===== src/rtl/vga_spi_line_fetch.sv =====
// rtl/vga_spi_line_fetch.sv - per-scanline SPI ROM reader feeding a double-banked line buffer
//
// Purpose:
//   Once per displayed line, when hpos reaches H_TRIGGER, reads BYTES_PER_LINE bytes
//   for the NEXT line from an SPI flash (READ 0x03, 24-bit address, mode 0, clk/2) and
//   writes them into the bank selected by the LSB of that line number. This block is
//   the only master on the SPI bus; the pixel path reads the opposite bank.
//
// Ports:
//   clk        pixel clock
//   reset      synchronous, active-high reset
//   hpos/vpos  raster position from vga_sync
//   spi_miso   ROM serial data out
//   spi_cs_n   ROM chip select (active low)
//   spi_sclk   SPI clock, idles low
//   spi_mosi   command/address bits, MSB first; 0 during data
//   buf_we     one-cycle line-buffer write strobe
//   buf_sel    bank being written (LSB of fetched line)
//   buf_addr   byte index within the line
//   buf_data   assembled byte, MSB first
//   busy       high from the trigger edge through the DONE cycle
//   line_done  one-cycle pulse after the last byte is written
//   overrun    one-cycle pulse when a trigger arrives while busy

module vga_spi_line_fetch #(
  parameter int unsigned H_TRIGGER      = 640,
  parameter int unsigned V_VIEW         = 480,
  parameter int unsigned V_MAX          = 524,
  parameter int unsigned BYTES_PER_LINE = 16,
  parameter logic [23:0] BASE_ADDR      = 24'h000000,
  parameter int unsigned BUF_AW         = 4
) (
  input  logic              clk,
  input  logic              reset,
  input  logic [9:0]        hpos,
  input  logic [9:0]        vpos,
  input  logic              spi_miso,
  output logic              spi_cs_n,
  output logic              spi_sclk,
  output logic              spi_mosi,
  output logic              buf_we,
  output logic              buf_sel,
  output logic [BUF_AW-1:0] buf_addr,
  output logic [7:0]        buf_data,
  output logic              busy,
  output logic              line_done,
  output logic              overrun
);

  typedef enum logic [2:0] {
    S_IDLE,
    S_CMD,
    S_ADDR,
    S_DATA,
    S_DONE
  } state_t;

  localparam logic [BUF_AW-1:0] LAST_BYTE = BUF_AW'(BYTES_PER_LINE - 1);

  state_t state_q, state_d;

  logic              cs_n_q, cs_n_d;
  logic              sclk_q, sclk_d;
  logic              mosi_q, mosi_d;
  logic              we_q, we_d;
  logic              sel_q, sel_d;
  logic [BUF_AW-1:0] addr_q, addr_d;
  logic [7:0]        data_q, data_d;
  logic              busy_q, busy_d;
  logic              done_q, done_d;
  logic              ovr_q, ovr_d;
  logic [5:0]        bit_cnt_q, bit_cnt_d;    // CMD/ADDR bit index 0..31
  logic [2:0]        dbit_cnt_q, dbit_cnt_d;  // bit index within current data byte
  logic [BUF_AW-1:0] byte_cnt_q, byte_cnt_d;  // saturates at LAST_BYTE
  logic [30:0]       shift_q, shift_d;        // command/address bits not yet on mosi
  logic [6:0]        rx_q, rx_d;              // first seven bits of the byte being received

  // Line number is one bit wider than vpos so vpos+1 can never wrap back into range.
  logic [10:0] fetch_line;
  logic        trigger;
  logic [23:0] rom_addr;
  logic [31:0] cmd_word;

  assign fetch_line = (vpos == 10'(V_MAX)) ? 11'd0 : ({1'b0, vpos} + 11'd1);
  assign trigger    = (hpos == 10'(H_TRIGGER)) && (fetch_line < 11'(V_VIEW));
  assign rom_addr   = BASE_ADDR + 24'(fetch_line) * 24'(BYTES_PER_LINE);
  assign cmd_word   = {8'h03, rom_addr};

  // sclk_q doubles as the bit phase: low means the next edge raises sclk,
  // high means the next edge completes a bit.
  logic bit_edge;
  assign bit_edge = sclk_q;

  // State register and all datapath registers.
  always_ff @(posedge clk) begin
    if (reset) begin
      state_q    <= S_IDLE;
      cs_n_q     <= 1'b1;
      sclk_q     <= 1'b0;
      mosi_q     <= 1'b0;
      we_q       <= 1'b0;
      sel_q      <= 1'b0;
      addr_q     <= '0;
      data_q     <= 8'h00;
      busy_q     <= 1'b0;
      done_q     <= 1'b0;
      ovr_q      <= 1'b0;
      bit_cnt_q  <= 6'd0;
      dbit_cnt_q <= 3'd0;
      byte_cnt_q <= '0;
      shift_q    <= 31'd0;
      rx_q       <= 7'd0;
    end else begin
      state_q    <= state_d;
      cs_n_q     <= cs_n_d;
      sclk_q     <= sclk_d;
      mosi_q     <= mosi_d;
      we_q       <= we_d;
      sel_q      <= sel_d;
      addr_q     <= addr_d;
      data_q     <= data_d;
      busy_q     <= busy_d;
      done_q     <= done_d;
      ovr_q      <= ovr_d;
      bit_cnt_q  <= bit_cnt_d;
      dbit_cnt_q <= dbit_cnt_d;
      byte_cnt_q <= byte_cnt_d;
      shift_q    <= shift_d;
      rx_q       <= rx_d;
    end
  end

  // Next-state logic.
  always_comb begin
    state_d = state_q;
    case (state_q)
      S_IDLE: if (trigger) state_d = S_CMD;
      S_CMD:  if (bit_edge && bit_cnt_q == 6'd7) state_d = S_ADDR;
      S_ADDR: if (bit_edge && bit_cnt_q == 6'd31) state_d = S_DATA;
      S_DATA: if (bit_edge && dbit_cnt_q == 3'd7 && byte_cnt_q == LAST_BYTE) state_d = S_DONE;
      S_DONE: state_d = S_IDLE;
      default: state_d = S_IDLE;
    endcase
  end

  // Output and datapath next values.
  always_comb begin
    cs_n_d     = cs_n_q;
    sclk_d     = sclk_q;
    mosi_d     = mosi_q;
    we_d       = 1'b0;
    sel_d      = sel_q;
    addr_d     = addr_q;
    data_d     = data_q;
    busy_d     = busy_q;
    done_d     = 1'b0;
    ovr_d      = trigger && (state_q != S_IDLE);
    bit_cnt_d  = bit_cnt_q;
    dbit_cnt_d = dbit_cnt_q;
    byte_cnt_d = byte_cnt_q;
    shift_d    = shift_q;
    rx_d       = rx_q;
    case (state_q)
      S_IDLE: begin
        if (trigger) begin
          cs_n_d     = 1'b0;
          sclk_d     = 1'b0;
          mosi_d     = cmd_word[31];
          shift_d    = cmd_word[30:0];
          sel_d      = fetch_line[0];
          busy_d     = 1'b1;
          bit_cnt_d  = 6'd0;
          dbit_cnt_d = 3'd0;
          byte_cnt_d = '0;
        end
      end
      S_CMD, S_ADDR: begin
        if (!bit_edge) begin
          sclk_d = 1'b1;
        end else begin
          sclk_d    = 1'b0;
          bit_cnt_d = bit_cnt_q + 6'd1;
          if (bit_cnt_q == 6'd31) begin
            mosi_d = 1'b0;
          end else begin
            mosi_d  = shift_q[30];
            shift_d = {shift_q[29:0], 1'b0};
          end
        end
      end
      S_DATA: begin
        if (!bit_edge) begin
          sclk_d = 1'b1;
        end else begin
          sclk_d     = 1'b0;
          rx_d       = {rx_q[5:0], spi_miso};
          dbit_cnt_d = dbit_cnt_q + 3'd1;
          if (dbit_cnt_q == 3'd7) begin
            we_d   = 1'b1;
            addr_d = byte_cnt_q;
            data_d = {rx_q, spi_miso};
            if (byte_cnt_q == LAST_BYTE) begin
              cs_n_d = 1'b1;
            end else begin
              byte_cnt_d = byte_cnt_q + 1'b1;
            end
          end
        end
      end
      S_DONE: begin
        done_d = 1'b1;
        busy_d = 1'b0;
      end
      default: ;
    endcase
  end

  assign spi_cs_n  = cs_n_q;
  assign spi_sclk  = sclk_q;
  assign spi_mosi  = mosi_q;
  assign buf_we    = we_q;
  assign buf_sel   = sel_q;
  assign buf_addr  = addr_q;
  assign buf_data  = data_q;
  assign busy      = busy_q;
  assign line_done = done_q;
  assign overrun   = ovr_q;

endmodule


===== config.mk =====
export PLATFORM = asap7
export DESIGN_NAME = vga_spi_line_fetch
export DESIGN_NICKNAME = d
export VERILOG_FILES = /design/src/rtl/vga_spi_line_fetch.sv
export SDC_FILE = /design/constraint.sdc
export NUM_CORES = 1
export LEC_CHECK = 0
export BUFFER_PORTS_ARGS = -buffer_cell BUFx2_ASAP7_75t_R
export CORE_MARGIN = 1.2
export CORE_UTILIZATION = 30
export CORNER = TC
export DETAILED_ROUTE_END_ITERATION = 8
export REMOVE_ABC_BUFFERS = 1
export SKIP_LAST_GASP = 1
export SLEW_MARGIN = 20
export SYNTH_ARGS = -nofsm -noshare
export SYNTH_HDL_FRONTEND = slang
export SYNTH_SLANG_ARGS = --single-unit

===== constraint.sdc =====
# times in ps, capacitances in fF
create_clock -name clk -period 630 [get_ports clk]
set_input_delay 126 -clock clk [delete_from_list [all_inputs] [get_ports clk]]
set_output_delay 126 -clock clk [all_outputs]
set_load 5 [all_outputs]

; Word level (Yosys, flattened, before mapping)
; Index checks and enable logic that the tools add are counted.
[word_totals]
reg_bits = 74
input_bits = 23
output_inout_bits = 20
elab_cells = 104
[op_classes]
add_sub_neg = 4
magnitude_cmp = 1
eq_ne = 20
muxes = 35
n_bitwise = 2
reduce_logical = 26
[ops]
columns = op, n
row1 = $mux W31, 3
row2 = $pmux W31 S2, 1
row3 = $eq A10 B10 Y1 const B, 2
row4 = $ne A2 B2 Y1 const B, 10
row5 = $mux W3, 6
row6 = $mux W4, 4
row7 = $mux W6, 2
row8 = $pmux W3 S4, 1
row9 = $pmux W6 S2, 1
row10 = $add A10 B1 Y11 const B, 1
row11 = $lt A11 B9 Y1 const B, 1
row12 = $mux W11, 1
row13 = $mux W1, 10
row14 = $reduce_and A5 Y1, 2
row15 = $reduce_and A3 Y1, 3
row16 = $pmux W1 S2, 4
row17 = $pmux W4 S2, 1
row18 = $reduce_and A2 Y1, 4
row19 = $reduce_and A4 Y1, 2
row20 = $reduce_bool A2 Y1, 4
row21 = $add A6 B1 Y6 const B, 1
row22 = $eq A3 B2 Y1 const B, 2
row23 = $eq A3 B3 Y1 const B, 2
row24 = $eq A6 B3 Y1 const B, 1
row25 = 12 further kinds, 19

; Depth between registers and ports, before layout
; Gate-level depths: netlist of the first run.
[depth]
depth_word = 6
depth_mapped = 8
depth_no_buf = 6

; Worst setup path before layout of the first run
; No wires, ideal clock.
[synth_path]
kind = input to register
start = input port vpos[0]
end = register shift_q[11]
setup_ps = 21.2
t_arrival_ps = 362.7
required_ps = 608.8
setup_slack_ps = 246.1
stages = 7
path_buffers = 1
cell_sequence = OR4x1 OR5x1 AND2x2 OA31x2 BUFx3 OR4x1 OAI21x1
[synth_between]
elab_chain_len = 6
elab_cells_between_ends = 9
cone_classes = 1 x add/sub / 1 x order compare / 2 x eq/ne / 3 x mux / 2 x reduce/logical
[synth_rtl]
columns = element, line_no
row1 = from (decl), 36  ; input logic [9:0] vpos,
row2 = $add A10 B1 Y11 or $eq A10 B10 Y1 (tied branches), 84  ; assign fetch_line = (vpos == 10'(V_MAX)) ? 11'd0 : ({1'b0, vpos} + 11'd1);
row3 = $mux W11 (*), 84
row4 = $lt A11 B9 Y1, 85  ; assign trigger = (hpos == 10'(H_TRIGGER)) && (fetch_line < 11'(V_VIEW));
row5 = $logic_and A1 B1 Y1, 85
row6 = $ne A2 B2 Y1 (no source line), n/a
row7 = $reduce_and A4 Y1 (no source line), n/a
row8 = to (signal assigned), 128  ; shift_q <= shift_d;
row9 = to (decl), 75  ; logic [30:0] shift_q, shift_d;
; Mark *: on every way between the ends. The rest lies on a longest branch, timed or not. The select of a mux whose other input is x is not followed.
; A chain may end at the register's enable or synchronous reset.

; Final worst setup path of the first run
[layout_path]
start = register bit_cnt_q[0]
end = register shift_q[13]
[layout_between]
elab_chain_len = 3
[layout_rtl]
columns = element, line_no
row1 = from (decl), 72  ; logic [5:0] bit_cnt_q, bit_cnt_d;
row2 = from (signal assigned), 125  ; bit_cnt_q <= bit_cnt_d;
row3 = $eq A6 B5 Y1, 183  ; if (bit_cnt_q == 6'd31) begin
row4 = $ne A2 B2 Y1 (no source line), n/a
row5 = $reduce_and A4 Y1 (no source line), n/a
; No other way between the ends.

==> flow_summary.ini, run 1 <==
[status]
status = complete, no violations

[critical_path]
worst-r2r-cell-count = 5
path_max_fanout = 18
timing.rr.start = bit_cnt_q[0]
path_cells = OR4x1 > OR3x1 > OAI21x1 > NOR2x1 > OA211x2
crit_arrival_ps = 467
cp_top_family = simple AND/OR/NAND/NOR gates
rrSetupSlack_ps = 221
required_ps = 687
r2r-end = shift_q[13]
critPathLaunchType = register
crit_buf_inv = 0
startpoint = bit_cnt_q[0]
crit_slowest_cell = OR3x1
path_class = register to register
max_stage_delay_ps = 76
endpoint_kind = register

[route]
drc = 0
vias = 3644
vias_per_cell = 6.686
drtIter0Drc = 82
final_antenna_net_count = 0
m2Wirelength_microns = 395
wl_microns = 902
wire_per_inst_microns = 1.655
route.m3.wl_microns = 414
wl_m4_microns = 78
drtPass1Iterations = 4

[pwr]
swShare = 0.3109
switchingPower_uw = 111.7
power_density_mw_per_mm2 = 6217
power_frac_seq = 0.430
p_leak_uw = 0.05216
intPower_uw = 247.6
max-vdd-ir-drop_v = 0.001449
fin_total_pwr_uw = 359.4
combPwrFrac = 0.295
p_clk_frac = 0.275

[global_route]
grt_usage = 0.04623
grt_overflow_total = 0
grt_pass1_vias = 3388
grt_start_max_net_pins = 37
grt_pass1_wl_microns = 1501

[sta]
drv_slew = 0
setup-tns-final_ps = 0
fmax_mhz = 2443
hold_viol = 0
relSlewSlack = 0.4819
rsz0062_at_grt = false
worst_slew_pin_slew_ps = 165.8
setup_violations = 0
period_share = 0.6496
holdWs_ps = 56.29
clock-skew-final_ps = 4.489
finalCriticalPeriod_ps = 409.3

[cts]
ctsHoldBuffers = 0
insertion_delay_ps = 63
cts_resized = 0
clock-root-buffer = BUFx4
ctsLongestPathBuffers = 2
cts_sinks = 70
numCtsBuffers = 9
htree_levels = 3
cts_tree = built
cts_setup_buffers = 0
clkSlewWorstSetupHoldPaths_ps = 23

[floorplan]
die_area_sq_um = 242.0
die_x_microns = 15.56
pin_count = 43
initial_utilization = 0.3066
rows = 48
die_h_microns = 15.56
core-area_sq_um = 169.4

[cells_and_area]
area_delta_synth_final_pct = 11.31
fin_area_sq_um = 57.81
fillCellCount = 760
final_cell_mix = DFFHQNx1 (70), INVx1 (64), BUFx2 (44)
layout.nets = 468
antenna_cells = 0
layout_commonest_cell = DFFHQNx1
drive_above_1_share = 0.2873
utilization = 0.3413

[placement]
place_congestion = 0.5147
place_area_sq_um = 55.96
port_buffers = 42
dp_hpwl_microns = 648.7

[yosys]
synth_seq_cells = 70
synth.cell_area_sq_um = 51.93
synth.distinct_cells = 34
yosysWarnings = 1
postSynthCellCount = 416
seq_area_frac_synth = 0.3930
syn_avg_cell_area_sq_um = 0.1248

[hold_path]
min_delay_path_depth = 1
hold_start = shift_q[23]
hold_class = register to register
hold_end = shift_q[24]

[flow_run]
cap_violations = 0
how the worst max path moves through the flow:
stage             endpoint  slack, ps  cells past startpoint
5_1_grt        shift_q[13]        203                      5
3_3_place_gp   shift_q[14]        173                      7
2_1_floorplan  shift_q[13]        218                      6
4_1_cts        shift_q[13]        221                      5
3_5_place_dp   shift_q[13]        168                      7
6_report       shift_q[13]        221                      5
routing by layer:
layer	vias up	share of wire	track usage
M1	1515	-	-
M2	1959	0.44	0.1052
M3	146	0.46	0.08467
M4	24	0.086	0.02706
M5	0	0.016	0.009393
M6	0	0	0
M7	-	0	0
sequential cells by signal (all words and copies together) (netlist names), 3 cells and up:
signal      cells
bit_cnt_q       6
buf_addr        4
buf_data        8
byte_cnt_q      4
dbit_cnt_q      3
rx_q            7
shift_q        27
state_q         3
power groups by stage:
stage               registers, uW  logic [uW]  clock network [uW]
floorplan                     159        89.6                   0
CTS                           155         107                 100
finish                        155         106                98.7
global route                  155         112                 104
global placement              160         106                   0
detailed placement            160         106                   0
final cells by class:
cell class,count,area [sq um],area share
Clock inverter,2,0.1458,0.002522
Inverter,65,2.858,0.04943
Tap cell,96,2.799,0.04842
Clock buffer,13,1.706,0.02951
Sequential cell,70,20.41,0.3531
Multi-Input combinational cell,254,26.56,0.4595
Timing Repair Buffer,45,3.324,0.05750
Yosys cell counts:
master,instances,area share
DFFHQNx1,70,0.39
INVx1,64,0.054
AND3x1,35,0.059
NAND2x1,28,0.047
BUFx2,22,0.031
OA211x2,22,0.049
AO21x1,19,0.032
AO32x1,18,0.040
OR3x1,17,0.029
OR4x1,17,0.033
OA21x2,13,0.026
OR2x2,13,0.022
NOR2x1,12,0.020
AOI21x1,10,0.022
OAI21x1,8,0.018
AND2x2,7,0.012
XNOR2x2,6,0.019
OR5x1,5,0.011
AND4x1,4,0.0079
AOI211x1,4,0.013
BUFx3,4,0.0067
AO221x1,3,0.0084
AND5x1,2,0.0045
AOI221x1,2,0.0079
XOR2x2,2,0.0062
AO31x2,1,0.0045
AO33x2,1,0.0028
BUFx6f,1,0.0028
INVx2,1,0.0011
NAND3x1,1,0.0031
OA22x2,1,0.0028
OA31x2,1,0.0042
OAI22x1,1,0.0028
OR2x6,1,0.0034
stage by stage:
stage          instances  setup slack, ps
6_report             545            220.7
5_1_grt              545            203.0
4_1_cts              545            220.9
3_5_place_dp         530            168.2
3_3_place_gp         530            173.2
2_1_floorplan        389            217.9
kinds of logic after synthesis:
family          share of synthesized area
flops                              0.3930
compound gates                     0.2347
buf+inv                           0.09545
xor+xnor                          0.02471
simple gates                       0.2521
worst reg2reg max path: cells and delay by family (launching register included):
kind            cells  stage delay (ps)
flops               1               75
simple gates        3              205
compound gates      2              124
No activity file was read; power rests on OpenSTA's default activity.
==> run 2: changes to the inputs <==
ABC_AREA = 1   (was unset)
clock period = 400 ps   (was 630 ps; I/O delays follow)
==> run 2 against run 1 <==
  * First-iteration DRC count is 51% lower
  * Highest routed layer unchanged
  * Register-to-register slack worse by 180 ps
  * Non-clock buffer count is 5 higher
  * Largest cell class unchanged
  * Critical path type unchanged
  * Critical path depth is 2 higher
  * Sequential share of layout area is 4.2 points lower
  * Clock skew is 1.0 ps lower
  * Total power is 46% higher
  * Flip-flop and latch count stayed put
  * Setup slack worse by 180 ps
  * Via count is 4.8% higher
  * Worst hold slack worse by 21 ps
==> flow_summary.ini, run 2 <==
[status]
status = complete, no violations

[floorplan]
die_h_microns = 16.38
pin_count = 43
die_x_microns = 16.38
die_area_sq_um = 268.3
core-area_sq_um = 191.8
initial_utilization = 0.3057
rows = 51

[route]
drc = 0
wl_microns = 983
final_antenna_net_count = 0
drtPass1Iterations = 4
drtIter0Drc = 40
vias = 3818
wire_per_inst_microns = 1.598
vias_per_cell = 6.208

[sta]
rsz0062_at_grt = false
setup_violations = 0
worst_slew_pin_slew_ps = 150.9
holdWs_ps = 35.46
finalCriticalPeriod_ps = 357.0
setup-tns-final_ps = 0
drv_slew = 0
fmax_mhz = 2801
hold_viol = 0
period_share = 0.8925
relSlewSlack = 0.5284
clock-skew-final_ps = 3.461

[pwr]
max-vdd-ir-drop_v = 0.002785
power_density_mw_per_mm2 = 8016
p_leak_uw = 0.05937
fin_total_pwr_uw = 526.4

[cts]
cts_setup_buffers = 0
clock-root-buffer = BUFx4
clkSlewWorstSetupHoldPaths_ps = 25
ctsLongestPathBuffers = 2
ctsHoldBuffers = 0
cts_tree = built
cts_sinks = 70
cts_resized = 0
insertion_delay_ps = 63
htree_levels = 3
numCtsBuffers = 9

[global_route]
grt_pass1_vias = 3699
grt_start_max_net_pins = 47
grt_overflow_total = 0
grt_pass1_wl_microns = 1648
grt_usage = 0.04607

[yosys]
seq_area_frac_synth = 0.3481
synth.distinct_cells = 30
synth_seq_cells = 70
yosysWarnings = 1
synth_async_sr_flop_share = 0
synth.largest_area_cell = DFFHQNx1
synthTopCellsByArea = DFFHQNx1 (35%), AOI21x1 (10%), NAND3x1 (8.2%)
postSynthCellCount = 468
synth.cell_area_sq_um = 58.64
dominantRegCellSynth = DFFHQNx1
synth_most_common_cell = INVx1
syn_avg_cell_area_sq_um = 0.1253
synth_top_cell_area_share = 0.3481
yosys-top-cells-count = INVx1 (90), DFFHQNx1 (70), AOI21x1 (51)

[critical_path]
required_ps = 456
crit_slowest_cell = DFFHQNx1
rrSetupSlack_ps = 43
path_max_fanout = 12
worst-r2r-cell-count = 7
endpoint_kind = register
timing.rr.start = bit_cnt_q[0]
path_cells = NOR2x1 > AND3x1 > AND3x1 > AND2x2 > INVx2 > NAND3x1 > AOI21x1
cpMostUsedCell = AND3x1
path_class = register to register
critPathLaunchType = register
startpoint = bit_cnt_q[0]
critPathCapture = shift_q[14]
r2r-end = shift_q[14]
max_stage_delay_ps = 69
crit_arrival_ps = 413

[cells_and_area]
largest_register_ffs = 27
antenna_cells = 0
layout_commonest_cell = INVx1
drive_above_1_share = 0.2339
layout.nets = 531
fillCellCount = 889
area_delta_synth_final_pct = 11.98
regMostFlops = shift_q
final_cell_mix = INVx1 (90), DFFHQNx1 (70), AOI21x1 (51)
seqCellArea_sq_um = 20.41
multi_input_area_sq_um = 31.73

[flow_run]
cap_violations = 0

[placement]
port_buffers = 42
dp_hpwl_microns = 728.3
place_congestion = 0.5209

[hold_path]
hold_class = input port to register
==> run 2: changes by cell type after synthesis, moves of 14 or more <==
cell / change
NOR2x1: +14
OA211x2: -20
AOI21x1: +41
INVx1: +26
AND3x1: -22
NAND3x1: +29
OR4x1: -16
OAI21x1: +30
AO32x1: -18
==> run 2: logic make-up after synthesis <==
family | after synthesis | synth area share
buf+inv | 113 | 0.1109
xor+xnor | 4 | 0.01094
simple gates | 134 | 0.2479
flops | 70 | 0.3481
compound gates | 147 | 0.2822
==> run 2: worst min path at each step <==
stage / from / endpoint / slack (ps) / cells past startpoint
6_report: spi_miso / buf_data[0] / 35 / 2
4_1_cts: spi_miso / buf_data[0] / 34 / 2
3_5_place_dp: spi_cs_n / spi_cs_n / 53 / 1
2_1_floorplan: spi_cs_n / spi_cs_n / 50 / 1
5_1_grt: spi_miso / buf_data[0] / 33 / 2
3_3_place_gp: spi_cs_n / spi_cs_n / 52 / 1
==> run 2: critical path: cells and delay by family, from the launching register on <==
| kind | cells | cell delay, ps |
|---|---|---|
| compound gates | 1 | 14 |
| simple gates | 5 | 202 |
| buf+inv | 1 | 55 |
| flops | 1 | 69 |
==> run 2: layout make-up <==
type,instances,area share
multi-input combinational,285,0.4831
sequential,70,0.3108
inverter,92,0.06194
timing repair buffer,50,0.06172
tap,102,0.04529
clock buffer,13,0.03219
clock inverter,3,0.004885
==> run 2: metal layers <==
| metal | global-route usage | wire length (microns) | up-vias |
|---|---|---|---|
| M7 | 0 | 0 | - |
| M5 | 0.01194 | 28 | 0 |
| M3 | 0.09037 | 476 | 141 |
| M6 | 0 | 0 | 0 |
| M2 | 0.1042 | 413 | 2055 |
| M4 | 0.01780 | 64 | 25 |
| M1 | - | - | 1597 |
==> run 2: per-stage QoR <==
step                cells  utilization  area [sq um]  setup WS, ps
floorplan             447            -         56.21        -99.51
finish                615       0.3423         65.67         43.01
global placement      599       0.3296         63.23         43.14
global route          615       0.3423         65.67         30.97
CTS                   615       0.3423         65.67         44.98
detailed placement    599       0.3296         63.23         39.77
==> run 2: report_power, final <==
part           internal [uW]  switching, uW
sequential               220           4.33
clock                    110           81.6
combinational           35.2           75.8
total                    365            162
==> run 3: changes to the inputs <==
clock period = 450 ps   (was 400 ps; I/O delays follow)
==> run 3 against run 2 <==
  * Clock power is 9.9% lower
  * Critical path depth rose by 2
  * Die area did not move
  * Non-clock buffer count down 2
  * Clock skew up 0.17 ps
  * Setup slack better by 40 ps
  * Combinational power decreased by 13%
  * Sequential power down 11%
  * Core utilization fell by 0.11 points
  * Highest routed layer unchanged
==> flow_summary.ini, run 3 (synthesis gave the netlist of run 2 again) <==
[route]
drtPass1Iterations = 3
final_antenna_net_count = 0
drc = 0
wire_per_inst_microns = 1.568
vias = 3784
vias_per_cell = 6.173
drtIter0Drc = 62
wl_microns = 961

[cts]
htree_levels = 3
numCtsBuffers = 9
cts_resized = 0
ctsLongestPathBuffers = 2
clkSlewWorstSetupHoldPaths_ps = 25
cts_tree = built
cts_sinks = 70
cts_setup_buffers = 0
ctsHoldBuffers = 0
insertion_delay_ps = 63
clock-root-buffer = BUFx4

[cells_and_area]
final_cell_mix = INVx1 (90), DFFHQNx1 (70), AOI21x1 (51)
drive_above_1_share = 0.2309
area_delta_synth_final_pct = 11.64
largest_register_ffs = 27
layout_commonest_cell = INVx1
layout.nets = 529
antenna_cells = 0
regMostFlops = shift_q
seqCellArea_sq_um = 20.41
fin_area_sq_um = 65.46
multi_input_area_sq_um = 31.73
fillCellCount = 898

[sta]
relSlewSlack = 0.5175
setup_violations = 0
fmax_mhz = 2725
hold_viol = 0
rsz0062_at_grt = false
finalCriticalPeriod_ps = 367.0
period_share = 0.8155
worst_slew_pin_slew_ps = 154.4
holdWs_ps = 46.06
layout_setup_ws_ps = 83.01
drv_slew = 0
clock-skew-final_ps = 3.627

[critical_path]
crit_slowest_cell = DFFHQNx1
rrSetupSlack_ps = 83
crit_arrival_ps = 413
critPathLaunchType = register
cpMostUsedCell = INVx1
startpoint = state_q[2]
required_ps = 496
crit_buf_inv = 3
endpoint_kind = register
path_max_fanout = 36
r2r-end = spi_mosi
worst-r2r-cell-count = 9
path_cells = INVx1 > OR3x1 > NAND2x1 > AO21x1 > INVx1 > AOI21x1 > BUFx6f > NOR2x1 > AOI211x1
cp_top_family = simple AND/OR/NAND/NOR gates
path_class = register to register
max_stage_delay_ps = 72
timing.rr.start = state_q[2]

[pwr]
intPower_uw = 329.1
p_clk_frac = 0.369
max-vdd-ir-drop_v = 0.002489
swShare = 0.2962
power_frac_seq = 0.426
power_density_mw_per_mm2 = 7144
p_leak_uw = 0.05886
combPwrFrac = 0.206
switchingPower_uw = 138.5

[global_route]
grt_start_max_net_pins = 37
grt_usage = 0.04568
grt_pass1_wl_microns = 1620
grt_overflow_total = 0
grt_pass1_vias = 3648

[floorplan]
core-area_sq_um = 191.8
rows = 51
pin_count = 43
die_area_sq_um = 268.3
die_h_microns = 16.38
initial_utilization = 0.3057
die_x_microns = 16.38

[placement]
pre_cts_ws_ps = 60.24
place_area_sq_um = 63.00
port_buffers = 42
dp_hpwl_microns = 700.7
place_congestion = 0.5190

[flow_run]
cap_violations = 0

[hold_path]
hold_end = buf_data[0]
min_delay_path_depth = 2
hold_class = input port to register
hold_start = spi_miso

[status]
status = complete, no violations
[run 3: cell count changes in the layout (fill, tap and decap cells not counted), sizes merged]
| cell | change |
|---|---|
| BUF | -1 |
| INV | -1 |
[run 3: cell type report]
cell class,count,share of cell area
Multi-Input combinational cell,285,0.4846
Inverter,92,0.06214
Tap cell,102,0.04543
Timing Repair Buffer,48,0.05835
Sequential cell,70,0.3118
Clock buffer,14,0.03541
Clock inverter,2,0.002227
[run 3: worst max-delay path by stage]
stage / end / slack [ps] / cells after the start
2_1_floorplan: bit_cnt_q[5] / -50 / 8
3_3_place_gp: bit_cnt_q[5] / 65 / 12
3_5_place_dp: bit_cnt_q[5] / 60 / 12
4_1_cts: shift_q[5] / 85 / 7
5_1_grt: shift_q[11] / 70 / 7
6_report: spi_mosi / 83 / 9
[run 3: per-layer routing]
metal  vias to the layer above  routed length (microns)  share of wire  global-route usage
M7                           -                        0              0                   0
M4                          29                       64          0.067             0.01721
M1                        1593                        -              -                   -
M5                           0                       30          0.031             0.01209
M3                         111                      461           0.48             0.09026
M2                        2051                      404           0.42              0.1028
M6                           0                        0              0                   0
[run 3: metrics by stage]
step | total power (uW) | TNS [ps] | instances | util
finish | 467.7 | 0 | 613 | 0.3412
global route | 480.8 | 0 | 613 | 0.3412
CTS | 471.0 | 0 | 613 | 0.3412
detailed placement | 304.0 | 0 | 597 | 0.3284
global placement | 303.4 | 0 | 597 | 0.3284
floorplan | 282.8 | -1100 | 447 | -
[run 3: power by group through the flow]
stage	clock network (uW)	logic, uW	registers, uW
floorplan	0	76.0	207
global placement	0	96.3	207
detailed placement	0	96.8	207
CTS	175	97.0	199
global route	180	102	199
finish	172	96.2	199
